### src/rtl/unsigned_mul_ha_array_pipe.sv
// Two-stage approximate unsigned multiplier: rows are paired into half-adder groups, low columns approximated.
// Define UNSIGNED_MUL_HA_ARRAY_DEBUG_EN to expose the stage-1 group vectors on ha_dbg.
module unsigned_mul_ha_array_pipe #(
  parameter int WIDTH       = 8,
  parameter int APPROX_COLS = 4
) (
  input  logic                 clk,
  input  logic                 rst,
  input  logic                 in_valid,
  output logic                 in_ready,
  input  logic [WIDTH-1:0]     x,
  input  logic [WIDTH-1:0]     y,
  output logic                 out_valid,
  input  logic                 out_ready,
`ifdef UNSIGNED_MUL_HA_ARRAY_DEBUG_EN
  output logic [(WIDTH/2)*(2*WIDTH)-1:0] ha_dbg,
`endif
  output logic [2*WIDTH-1:0]   product
);

  localparam int G  = WIDTH / 2;
  localparam int PW = 2 * WIDTH;

  logic [WIDTH:0]   t_d  [G];
  logic [WIDTH:0]   t_q  [G];
  logic [WIDTH-2:0] bv_d [G];
  logic [WIDTH-2:0] bv_q [G];

  logic          s1_valid_d, s1_valid_q;
  logic          out_valid_d, out_valid_q;
  logic [PW-1:0] product_d, product_q;
  logic [PW-1:0] sum_c;
  logic          s1_advance, s2_advance;
  logic          a, b, s, cy;

  assign s2_advance = !out_valid_q || out_ready;
  assign s1_advance = !s1_valid_q || s2_advance;
  assign in_ready   = s1_advance;
  assign out_valid  = out_valid_q;
  assign product    = product_q;

  // Column j of group g sits at absolute weight 2g+j; below APPROX_COLS it is dropped, at it the
  // pair is OR-ed, above it a true half adder is used.
  always_comb begin
    a  = 1'b0;
    b  = 1'b0;
    s  = 1'b0;
    cy = 1'b0;
    for (int g = 0; g < G; g++) begin
      t_d[g]    = '0;
      bv_d[g]   = '0;
      t_d[g][0] = x[2*g] & y[0];
      for (int j = 1; j < WIDTH; j++) begin
        a = x[2*g] & y[j];
        b = x[2*g+1] & y[j-1];
        if ((2*g + j) < APPROX_COLS) begin
          s  = 1'b0;
          cy = 1'b0;
        end else if ((2*g + j) == APPROX_COLS) begin
          s  = a | b;
          cy = 1'b0;
        end else begin
          s  = a ^ b;
          cy = a & b;
        end
        t_d[g][j] = s;
        if (j == WIDTH - 1) begin
          t_d[g][WIDTH] = cy;
        end else begin
          bv_d[g][j-1] = cy;
        end
      end
      bv_d[g][WIDTH-2] = x[2*g+1] & y[WIDTH-1];
    end
  end

  always_comb begin
    sum_c = '0;
    for (int g = 0; g < G; g++) begin
      sum_c = sum_c + ((PW'(t_q[g]) + (PW'(bv_q[g]) << 2)) << (2*g));
    end
  end

  always_comb begin
    s1_valid_d  = s1_valid_q;
    out_valid_d = out_valid_q;
    product_d   = product_q;
    if (s1_advance) begin
      s1_valid_d = in_valid;
    end
    if (s2_advance) begin
      out_valid_d = s1_valid_q;
      if (s1_valid_q) begin
        product_d = sum_c;
      end
    end
  end

  always_ff @(posedge clk) begin
    if (rst) begin
      s1_valid_q  <= 1'b0;
      out_valid_q <= 1'b0;
      product_q   <= '0;
    end else begin
      s1_valid_q  <= s1_valid_d;
      out_valid_q <= out_valid_d;
      product_q   <= product_d;
    end
  end

  // Operand vectors are qualified by s1_valid_q, so they load without reset.
  always_ff @(posedge clk) begin
    if (in_valid && in_ready) begin
      t_q  <= t_d;
      bv_q <= bv_d;
    end
  end

`ifdef UNSIGNED_MUL_HA_ARRAY_DEBUG_EN
  for (genvar g = 0; g < G; g++) begin : g_dbg
    assign ha_dbg[g*PW +: PW] = {bv_q[g], t_q[g]};
  end
`endif

endmodule

### config.mk
export PLATFORM = asap7
export DESIGN_NAME = unsigned_mul_ha_array_pipe
export DESIGN_NICKNAME = d
export VERILOG_FILES = /design/src/rtl/unsigned_mul_ha_array_pipe.sv
export SDC_FILE = /design/constraint.sdc
export NUM_CORES = 1
export LEC_CHECK = 0
export BUFFER_PORTS_ARGS = -buffer_cell BUFx2_ASAP7_75t_R
export CORE_ASPECT_RATIO = 0.9
export CORE_MARGIN = 1
export CORE_UTILIZATION = 46
export CORNER = WC
export DETAILED_ROUTE_END_ITERATION = 10
export PLACE_DENSITY = 0.74
export SKIP_LAST_GASP = 1
export SLEW_MARGIN = 20
export SYNTH_ARGS = -nofsm -noshare
export SYNTH_HDL_FRONTEND = slang
export SYNTH_SLANG_ARGS = --single-unit
### constraint.sdc
# times in ps, capacitances in fF
create_clock -name clk -period 1020 [get_ports clk]
set_input_delay 153 -clock clk [delete_from_list [all_inputs] [get_ports clk]]
set_output_delay 153 -clock clk [all_outputs]
set_load 1 [all_outputs]
-- Word level (Yosys, flattened, before mapping)
Index checks and enable logic that the tools add are counted.
- bits of input ports: 20
- flip-flop bits (word level): 72
- output and inout port bits: 18
- logic and storage cells: 126
- $add $sub $neg: 7
- bitwise operators: 102
- reductions and logical operators: 6
- operators with widths (operator ; count):
    1-bit bitwise AND ; 78
    9-bit by 9-bit adder with 10-bit output ; 4
    1-bit bitwise XOR ; 22
    15-bit by 16-bit adder with 16-bit output ; 1
    13-bit by 14-bit adder with 15-bit output ; 1
    10-bit by 12-bit adder with 13-bit output ; 1
    1-bit zero test ; 2
    1-bit logical OR ; 2
    1-bit bitwise OR ; 2
    2-bit AND reduction ; 1
    1-bit logical AND ; 1

-- Depth between registers and ports, before layout
Gate-level depths: netlist (run 1).
- depth in word-level cells: 4
- mapped depth: 23
- mapped depth without buffers: 22

-- Worst setup path before layout (run 1)
Ideal clock, no wire load.
- kind: reg-to-reg
- start: register t_q[22] (netlist name)
- end: register product_q[14], in the netlist product[14]
- slack: -102.8 ps
- setup time: 26.8 ps
- stages on the path, launching flop included: 24
- period minus slack after synthesis: 1122.8 ps
- buffers on the path: 1
- data arrival time: 1095.9 ps
- data required time: 993.2 ps
- cell sequence: DFFHQNx1 -> OR2x2 -> INVx1 -> FAx1 -> XOR2x2 -> XNOR2x2 -> FAx1 -> INVx1 -> FAx1 -> INVx1 -> FAx1 -> INVx1 -> FAx1 -> INVx1 -> FAx1 -> OR4x1 -> MAJx2 -> AOI21x1 -> AND4x1 -> AO21x1 -> AO21x1 -> XNOR2x1 -> OA211x2 -> BUFx6f
- word-level cells in the longest chain between the ends: 4
- RTL lines (element ; RTL line ; RTL):
    start: declaration ; 25 ; logic [WIDTH:0] t_q [G];
    start signal: assignment ; 114 ; t_q <= t_d;
    9-bit by 9-bit adder with 10-bit output ; 80 ; sum_c = sum_c + ((PW'(t_q[g]) + (PW'(bv_q[g]) << 2)) << (2*g));
    10-bit by 12-bit adder with 13-bit output ; 80 ;
    13-bit by 14-bit adder with 15-bit output ; 80 ;
    15-bit by 16-bit adder with 16-bit output ; 80 ;
    end signal: assignment ; 107 ; product_q <= product_d;
    end: declaration ; 31 ; logic [PW-1:0] product_d, product_q;
Every way passes these cells.
A chain may end at the register's enable or synchronous reset.

-- Worst setup path in the final report (run 1)
- start: register bv_q[16] (netlist name)
- end: register product_q[14], in the netlist product[14]
- word-level cells in the longest chain between the ends: 4
- RTL lines (element ; RTL line ; RTL):
    start: declaration ; 27 ; logic [WIDTH-2:0] bv_q [G];
    start signal: assignment ; 115 ; bv_q <= bv_d;
    9-bit by 9-bit adder with 10-bit output ; 80 ;
    10-bit by 12-bit adder with 13-bit output ; 80 ;
    13-bit by 14-bit adder with 15-bit output ; 80 ;
    15-bit by 16-bit adder with 16-bit output ; 80 ;
Every way passes these cells.

==> results.rst, run 1 <==
.. list-table::
   :header-rows: 1

   * - Metric
     - Value
   * - Part of the Yosys area used for sequential elements
     - 0.280
   * - Later-pin clock latency in the skew report
     - 93 ps
   * - Effective utilization at floorplan
     - 0.474
   * - Tightest slew margin relative to the limit
     - 0.283
   * - Number of nets still failing antenna checks after routing
     - 0
   * - Clock buffer depth
     - 2
   * - Synth Area per Inst
     - between 0.1 and 0.15 µm²
   * - Count of pins on the block boundary
     - 38
   * - Number of diodes
     - 0
   * - Synthesized cell area
     - 72.9 µm²
   * - Worst endpoint data arrival time
     - 1103 ps
   * - TritonCTS clock tree
     - built
   * - Via Count
     - about 4,900
   * - RSZ-0062 raised after global routing
     - yes
   * - Sw power
     - 0.100 mW
   * - Critical Path Start
     - bv_q[16]
   * - Leak Pwr
     - approximately 860 nW
   * - Via count of the first global-routing pass
     - about 4,500
   * - Crit-path slowest cell
     - DFFHQNx1_ASAP7_75t_R
   * - Final setup margin
     - -11.2 ps
   * - Clock slew at the register clock pins of the worst setup and hold paths
     - 34 ps
   * - Gate power share
     - 0.560
   * - Post-Synthesis Cells
     - 586
   * - Tot GR Track Use
     - 0.0752
   * - Status
     - finished with violations
   * - Worst Skew
     - 6.07 ps
   * - Number of optimization iterations in the first detailed-route pass
     - 4
   * - Leading cell types in the layout, fill and taps excluded
     - 83 x INVx1_ASAP7_75t_R, 76 x BUFx2_ASAP7_75t_R, 70 x DFFHQNx1_ASAP7_75t_R
   * - Setup violation total in the final timing report
     - 1
   * - Final GP Congestion
     - 0.545
   * - Row count
     - 43
   * - M2 usage in global routing
     - 0.190
   * - Required @ worst endpoint
     - 1091 ps
   * - Busiest grt layer
     - M2
   * - Maximum number of pins on one net before global-route repair
     - 57
   * - Internal Power
     - 0.182 mW
   * - Max Slew Vio Count
     - 0
   * - Total congestion overflow after global routing
     - 0
   * - Max Clock Freq
     - 970 MHz
   * - Number of endpoints with negative hold slack in the final report
     - 0
   * - Routed length per placed instance
     - 1.79 µm
   * - Seq cells post-synth
     - 70
   * - Synth unique cells
     - 38
   * - Maximum Capacitance Violations
     - 0
   * - Startpoint of the worst register-to-register path
     - bv_q[16]
   * - Area of the multi-input gates
     - 44.1 µm²
   * - Net Sw Frac
     - 0.354
   * - GR Layer Usage M3
     - 0.137
   * - Startpoint-to-endpoint class of the critical path
     - flop to flop
   * - Total wirelength of the detailed-routed design
     - around 1300 µm
   * - Core Box Area
     - 154 µm²
   * - Chip height
     - 13.9 µm
   * - Clock period minus worst slack
     - 1031 ps
   * - Area of the die
     - ~210 µm²
   * - Maximum level of the CTS H-tree
     - 3
   * - Hold Path Class
     - primary input to flop
   * - Number of vias per cell
     - 6.89
   * - Register Area
     - between 20 and 25 µm²
   * - Crit path top cell by count
     - FAx1_ASAP7_75t_R
   * - Final core area utilization
     - 0.511
   * - Clock sink total
     - 70
   * - Critical Path Sink Type
     - flop
   * - Slew of the pin with the lowest slew margin
     - 229 ps
   * - Post-route fraction of the period consumed by the critical path
     - 1.01
   * - Post-route DRC
     - 0
   * - TritonCTS Buffers
     - 9
   * - Ratio of cells with drive above 1 in the final layout
     - 0.392
   * - Part of the power in the clock network
     - 0.166
   * - Post-layout nets
     - 666
   * - CP max stage delay
     - 83 ps
   * - Width of the die
     - 15.3 µm
   * - FILL cells
     - 774
   * - Violated checks
     - negative setup slack
   * - Power per cell area
     - 3600 nW/µm²
   * - Post-synthesis to final-layout area growth
     - 7.78%
   * - Hold Crit Start
     - rst
   * - Count of port buffers added during placement
     - 35
   * - Total power after layout
     - 0.283 mW
   * - Critical-path cell list
     - OR2x2, INVx2, FAx1, XOR2x2, XNOR2x2, FAx1, INVx1, FAx1, INVx1, FAx1, INVx1, FAx1, INVx1, FAx1, OR4x1, MAJx2, AOI21x1, AND4x1, AO21x1, AO21x1, XNOR2x1, OA211x2
   * - Global routing M4 resource utilization
     - 0.0273
   * - Worst vdd rail ir drop
     - 0.00172 V
   * - First-pass GRT wire length
     - ~2100 µm
   * - Warnings from Yosys
     - 1
   * - DP Wirelength
     - approximately 1000 µm
   * - Startpoint Class
     - flop
   * - Sequential cell fraction of total power
     - 0.274
   * - Count of routing violations after the opening detailed-route iteration
     - roughly 130
   * - Commonest non-fill, non-tap cell in the layout
     - INVx1_ASAP7_75t_R
   * - Cell chosen for the clock root
     - BUFx4_ASAP7_75t_R
   * - Crit Path Max Fanout
     - 3
Yosys cell counts:
cell                   n  area share
DFFHQNx1_ASAP7_75t_R  70        0.28
BUFx6f_ASAP7_75t_R     5       0.010
XNOR2x2_ASAP7_75t_R   42       0.092
AO221x1_ASAP7_75t_R    3      0.0060
AOI211x1_ASAP7_75t_R   3      0.0072
OAI21x1_ASAP7_75t_R    7       0.011
FAx1_ASAP7_75t_R      25       0.070
INVx1_ASAP7_75t_R     85       0.051
OR2x2_ASAP7_75t_R      3      0.0036
TIELOx1_ASAP7_75t_R    1     0.00060
AOI21x1_ASAP7_75t_R    4      0.0064
BUFx4f_ASAP7_75t_R     1      0.0016
OA33x2_ASAP7_75t_R     1      0.0020
NAND3x1_ASAP7_75t_R    3      0.0066
XNOR2x1_ASAP7_75t_R    2      0.0048
AND3x2_ASAP7_75t_R     1      0.0014
AO21x1_ASAP7_75t_R    48       0.058
AND2x2_ASAP7_75t_R    23       0.028
OA22x2_ASAP7_75t_R     3      0.0060
XOR2x2_ASAP7_75t_R    15       0.033
OR4x1_ASAP7_75t_R      7      0.0098
NOR3x1_ASAP7_75t_R     1      0.0022
AO21x2_ASAP7_75t_R     1      0.0014
BUFx2_ASAP7_75t_R     45       0.045
MAJx2_ASAP7_75t_R     14       0.025
BUFx3_ASAP7_75t_R      5      0.0060
AOI22x1_ASAP7_75t_R    4      0.0080
NAND2x1_ASAP7_75t_R   45       0.054
AND3x1_ASAP7_75t_R    12       0.014
OA222x2_ASAP7_75t_R    1      0.0024
OA211x2_ASAP7_75t_R   16       0.026
AND4x1_ASAP7_75t_R    10       0.014
AOI221x1_ASAP7_75t_R   1      0.0028
AO221x2_ASAP7_75t_R    2      0.0044
OA21x2_ASAP7_75t_R    27       0.038
NOR2x1_ASAP7_75t_R    16       0.019
OR3x1_ASAP7_75t_R     15       0.018
AND5x1_ASAP7_75t_R    19       0.030
state kept, by name, summed over array words and instances (netlist names):
register / count
s1_valid_q: 1
product: 14
out_valid: 1
t_q: 32
bv_q: 22
logic make-up (layout without fill, tap and decap cells):
kind of cell	count (synthesis)	in the layout	share of synthesized area
compound gates	121	121	0.179
other cells	1	2	0.000600
buf+inv	141	179	0.114
flops	70	70	0.280
fa+ha+maj	39	39	0.0952
simple gates	155	155	0.201
xor+xnor	59	59	0.130
worst max-delay path: cells and delay by family (launching register included):
kind | cells | cell delay (ps)
buffers and inverters | 5 | 129
flip-flops | 1 | 83
AO/OA/AOI/OAI | 4 | 127
AND/OR/NAND/NOR | 3 | 155
XOR/XNOR | 3 | 150
adder cells (fa/ha/maj) | 7 | 366
what timing repair did:
item	CTS	global route
setup buffers	7	4
endpoints found under the setup margin	4	4
pin swaps	13	10
resized for setup	0	1
hold buffers	0	0
layout make-up:
cell class,count,area share
clock buffer,13,0.0212
clock inverter,2,0.00186
inverter,85,0.0477
multi-input combinational,374,0.562
sequential,70,0.260
tap,86,0.0319
tie,2,0.00111
timing repair buffer,79,0.0744
worst paths after layout:
path,end,slack [ps],cells after the start
hold reg to reg,t_q[27],98,2
setup reg to reg,product[14],-11,22
hold / removal,s1_valid_q,71,2
setup / recovery,product[14],-11,22
power by group through the flow:
stage	sequential, mW	clock (mW)	combinational, mW
CTS	0.0775	0.0472	0.156
global placement	0.0798	0	0.152
global route	0.0778	0.0492	0.166
floorplan	0.0792	0	0.133
detailed placement	0.0799	0	0.154
finish	0.0774	0.0469	0.158
per-layer routing:
metal / vias up / routed length (µm)
M1: 1938 / -
M2: 2684 / 533
M4: 18 / 136
M6: 0 / 0
M7: - / 0
M5: 0 / 15
M3: 258 / 584
through the flow:
stage	hold WS, ps	instances	instance area, µm²	TNS, ps	worst slack [ps]
2_1_floorplan	82.4	587	73.0	-161	-73.7
3_3_place_gp	96.9	687	76.0	-66.0	-41.0
3_5_place_dp	98.2	687	76.0	-145	-66.9
4_1_cts	67.0	708	78.3	-26.4	-23.0
5_1_grt	66.7	711	78.5	-108	-54.1
6_report	70.7	711	78.5	-11.2	-11.2
(Power assumes the default switching activity.)
==> run 2: changes to the inputs <==
--- a/config.mk
+++ b/config.mk
@@ -8,10 +8,10 @@
 export BUFFER_PORTS_ARGS = -buffer_cell BUFx2_ASAP7_75t_R
 export CORE_ASPECT_RATIO = 0.9
 export CORE_MARGIN = 1
-export CORE_UTILIZATION = 46
+export CORE_UTILIZATION = 50
 export CORNER = WC
 export DETAILED_ROUTE_END_ITERATION = 10
-export PLACE_DENSITY = 0.74
+export PLACE_DENSITY = 0.78
 export SKIP_LAST_GASP = 1
 export SLEW_MARGIN = 20
 export SYNTH_ARGS = -nofsm -noshare
==> run 2 against run 1 <==
Critical endpoint unchanged. First-iteration DRC count fell by 24%. Register-to-register slack got worse by 5 ps. Cell count did not move. Total power rose by 5.5%. The flow still finishes with violations (negative setup slack). Core utilization rose by 4.0 points. Via count rose by 1.1%.
==> results.rst, run 2 (same netlist as run 1, synthesis figures left out) <==
.. list-table::
   :header-rows: 1

   * - Metric
     - Value
   * - Post-route DRC
     - 0 (unchanged)
   * - Count of port buffers added during placement
     - 35 (unchanged)
   * - Number of vias per cell
     - 6.96 (was 6.89)
   * - TritonCTS clock tree
     - built (unchanged)
   * - Count of pins on the block boundary
     - 38 (unchanged)
   * - Via count of the first global-routing pass
     - 4,595 (was 4,470)
   * - Clock slew at the register clock pins of the worst setup and hold paths
     - 35 ps (was 34 ps)
   * - TritonCTS Buffers
     - 9 (unchanged)
   * - Row count
     - 42 (was 43)
   * - Tightest slew margin relative to the limit
     - 0.238 (was 0.283)
   * - Total congestion overflow after global routing
     - 0 (unchanged)
   * - First-pass GRT wire length
     - 2120 µm (was 2090 µm)
   * - Slew of the pin with the lowest slew margin
     - 244 ps (was 229 ps)
   * - Maximum number of pins on one net before global-route repair
     - 41 (was 57)
   * - Register Area
     - 20.4 µm² (unchanged)
   * - DP Wirelength
     - 968 µm (was 971 µm)
   * - FILL cells
     - 706 (was 774)
   * - Worst Skew
     - 5.37 ps (was 6.07 ps)
   * - Violated checks
     - negative setup slack (unchanged)
   * - RSZ-0062 raised after global routing
     - yes (unchanged)
   * - Internal reg-to-reg setup slack
     - -16 ps (was -11 ps)
   * - Critical Path Sink Type
     - flop (unchanged)
   * - Area of the multi-input gates
     - 44.2 µm² (was 44.1 µm²)
   * - Post-route fraction of the period consumed by the critical path
     - 1.02 (was 1.01)
   * - Routed length per placed instance
     - 1.81 µm (was 1.79 µm)
   * - Maximum level of the CTS H-tree
     - 3 (unchanged)
   * - Via Count
     - 4,952 (was 4,898)
   * - Post-layout nets
     - 667 (was 666)
   * - Setup violation total in the final timing report
     - 2 (was 1)
   * - Leak Pwr
     - 883 nW (was 865 nW)
   * - Leading cell types in the layout, fill and taps excluded
     - 83 x INVx1_ASAP7_75t_R, 76 x BUFx2_ASAP7_75t_R, 70 x DFFHQNx1_ASAP7_75t_R (unchanged)
   * - Crit Path Max Fanout
     - 3 (unchanged)
   * - Clock buffer depth
     - 2 (unchanged)
   * - Number of diodes
     - 0 (unchanged)
   * - Maximum Capacitance Violations
     - 0 (unchanged)
   * - Ratio of cells with drive above 1 in the final layout
     - 0.396 (was 0.392)
   * - Area of the die
     - 198 µm² (was 213 µm²)
   * - Worst slack at placement
     - -74.4 ps (was -66.9 ps)
   * - Largest reg by FF count
     - t_q (unchanged)
   * - Count of routing violations after the opening detailed-route iteration
     - 102 (was 134)
   * - Effective utilization at floorplan
     - 0.506 (was 0.474)
   * - Flip-flop count of the largest register after layout
     - 32 (unchanged)
   * - Post-synthesis to final-layout area growth
     - 8.90% (was 7.78%)
   * - Hold Path Class
     - primary input to flop (unchanged)
   * - Width of the die
     - 14.7 µm (was 15.3 µm)
   * - Cell chosen for the clock root
     - BUFx4_ASAP7_75t_R (unchanged)
   * - Final GP Congestion
     - 0.544 (was 0.545)
   * - Max Slew Vio Count
     - 0 (unchanged)
   * - Startpoint-to-endpoint class of the critical path
     - flop to flop (unchanged)
   * - Later-pin clock latency in the skew report
     - 92 ps (was 93 ps)
   * - Status
     - finished with violations (unchanged)
   * - Final setup margin
     - -16.2 ps (was -11.2 ps)
   * - Number of optimization iterations in the first detailed-route pass
     - 4 (unchanged)
   * - Worst endpoint data arrival time
     - 1109 ps (was 1103 ps)
   * - Tot GR Track Use
     - 0.0820 (was 0.0752)
   * - Power per cell area
     - 3760 nW/µm² (was 3600 nW/µm²)
   * - Required @ worst endpoint
     - 1092 ps (was 1091 ps)
   * - Core Box Area
     - 144 µm² (was 154 µm²)
   * - Chip height
     - 13.5 µm (was 13.9 µm)
   * - Clock period minus worst slack
     - 1036 ps (was 1031 ps)
   * - Number of nets still failing antenna checks after routing
     - 0 (unchanged)
   * - Clock sink total
     - 70 (unchanged)
   * - Total power after layout
     - 0.298 mW (was 0.283 mW)
   * - Number of endpoints with negative hold slack in the final report
     - 0 (unchanged)
   * - Max Clock Freq
     - 965 MHz (was 970 MHz)
   * - Worst vdd rail ir drop
     - 0.00164 V (was 0.00172 V)
   * - Commonest non-fill, non-tap cell in the layout
     - INVx1_ASAP7_75t_R (unchanged)
   * - Startpoint Class
     - flop (unchanged)
   * - Total wirelength of the detailed-routed design
     - 1290 µm (was 1270 µm)
==> run 2: stage by stage <==
| step | instance area, µm² | TNS, ps | std cells | utilization | hold WS (ps) |
|---|---|---|---|---|---|
| detailed placement | 76.0 | -247 | 685 | 0.528 | 102 |
| CTS | 79.1 | -32.7 | 709 | 0.550 | 70.0 |
| global route | 79.4 | -199 | 711 | 0.551 | 65.9 |
| finish | 79.4 | -24.7 | 711 | 0.551 | 71.0 |
| floorplan | 73.0 | -161 | 587 | - | 82.4 |
| global placement | 75.8 | -100 | 683 | 0.527 | 98.0 |
==> run 2: routing by layer <==
metal  wire (µm)  up-vias  track usage
M1             -     1940            -
M2           525     2710        0.199
M3           618      282        0.161
M4           128       20       0.0260
M5            14        0       0.0131
M6             0        0            0
M7             0        -            0
==> run 2: final timing paths <==
path / cells after the start / to / start
setup / recovery: 22 / product[14] / bv_q[16]
hold / removal: 2 / s1_valid_q / rst
setup reg to reg: 22 / product[14] / bv_q[16]
hold reg to reg: 2 / t_q[18] / t_q[18]
==> run 2: critical path: stages (launching register included) <==
cell                  delay [ps]
DFFHQNx1_ASAP7_75t_R          84
OR2x2_ASAP7_75t_R             45
INVx2_ASAP7_75t_R             14
FAx1_ASAP7_75t_R              32
XOR2x2_ASAP7_75t_R            60
XNOR2x2_ASAP7_75t_R           55
FAx1_ASAP7_75t_R              72
INVx1_ASAP7_75t_R             27
FAx1_ASAP7_75t_R              68
INVx1_ASAP7_75t_R             31
FAx1_ASAP7_75t_R              78
INVx1_ASAP7_75t_R             29
FAx1_ASAP7_75t_R              35
INVx1_ASAP7_75t_R             30
FAx1_ASAP7_75t_R              37
OR4x1_ASAP7_75t_R             62
MAJx2_ASAP7_75t_R             45
AOI21x1_ASAP7_75t_R           29
AND4x1_ASAP7_75t_R            49
AO21x1_ASAP7_75t_R            25
AO21x1_ASAP7_75t_R            33
XNOR2x1_ASAP7_75t_R           33
OA211x2_ASAP7_75t_R           39
==> run 2: where the power goes <==
group | switching [mW] | internal [mW] | total (mW)
combinational | 0.0736 | 0.0855 | 0.160
sequential | 0.00472 | 0.0729 | 0.0778
clock | 0.0240 | 0.0369 | 0.0610
==> run 2: cell type report <==
type,count,share of cell area
repair buffers,80,0.0751
clock inverters,1,0.00147
multi-input cells,374,0.557
inverters,85,0.0472
clock buffers,15,0.0301
well taps,84,0.0309
flip-flops and latches,70,0.257
tie cells,2,0.00110
==> run 2: timing repair <==
item / 4_1_cts / 5_1_grt
pin swaps: 9 / 7
gates resized for setup: 0 / 2
hold buffers: 0 / 0
cloned: 0 / 0
endpoints found under the setup margin: 4 / 4
setup buffers: 8 / 2
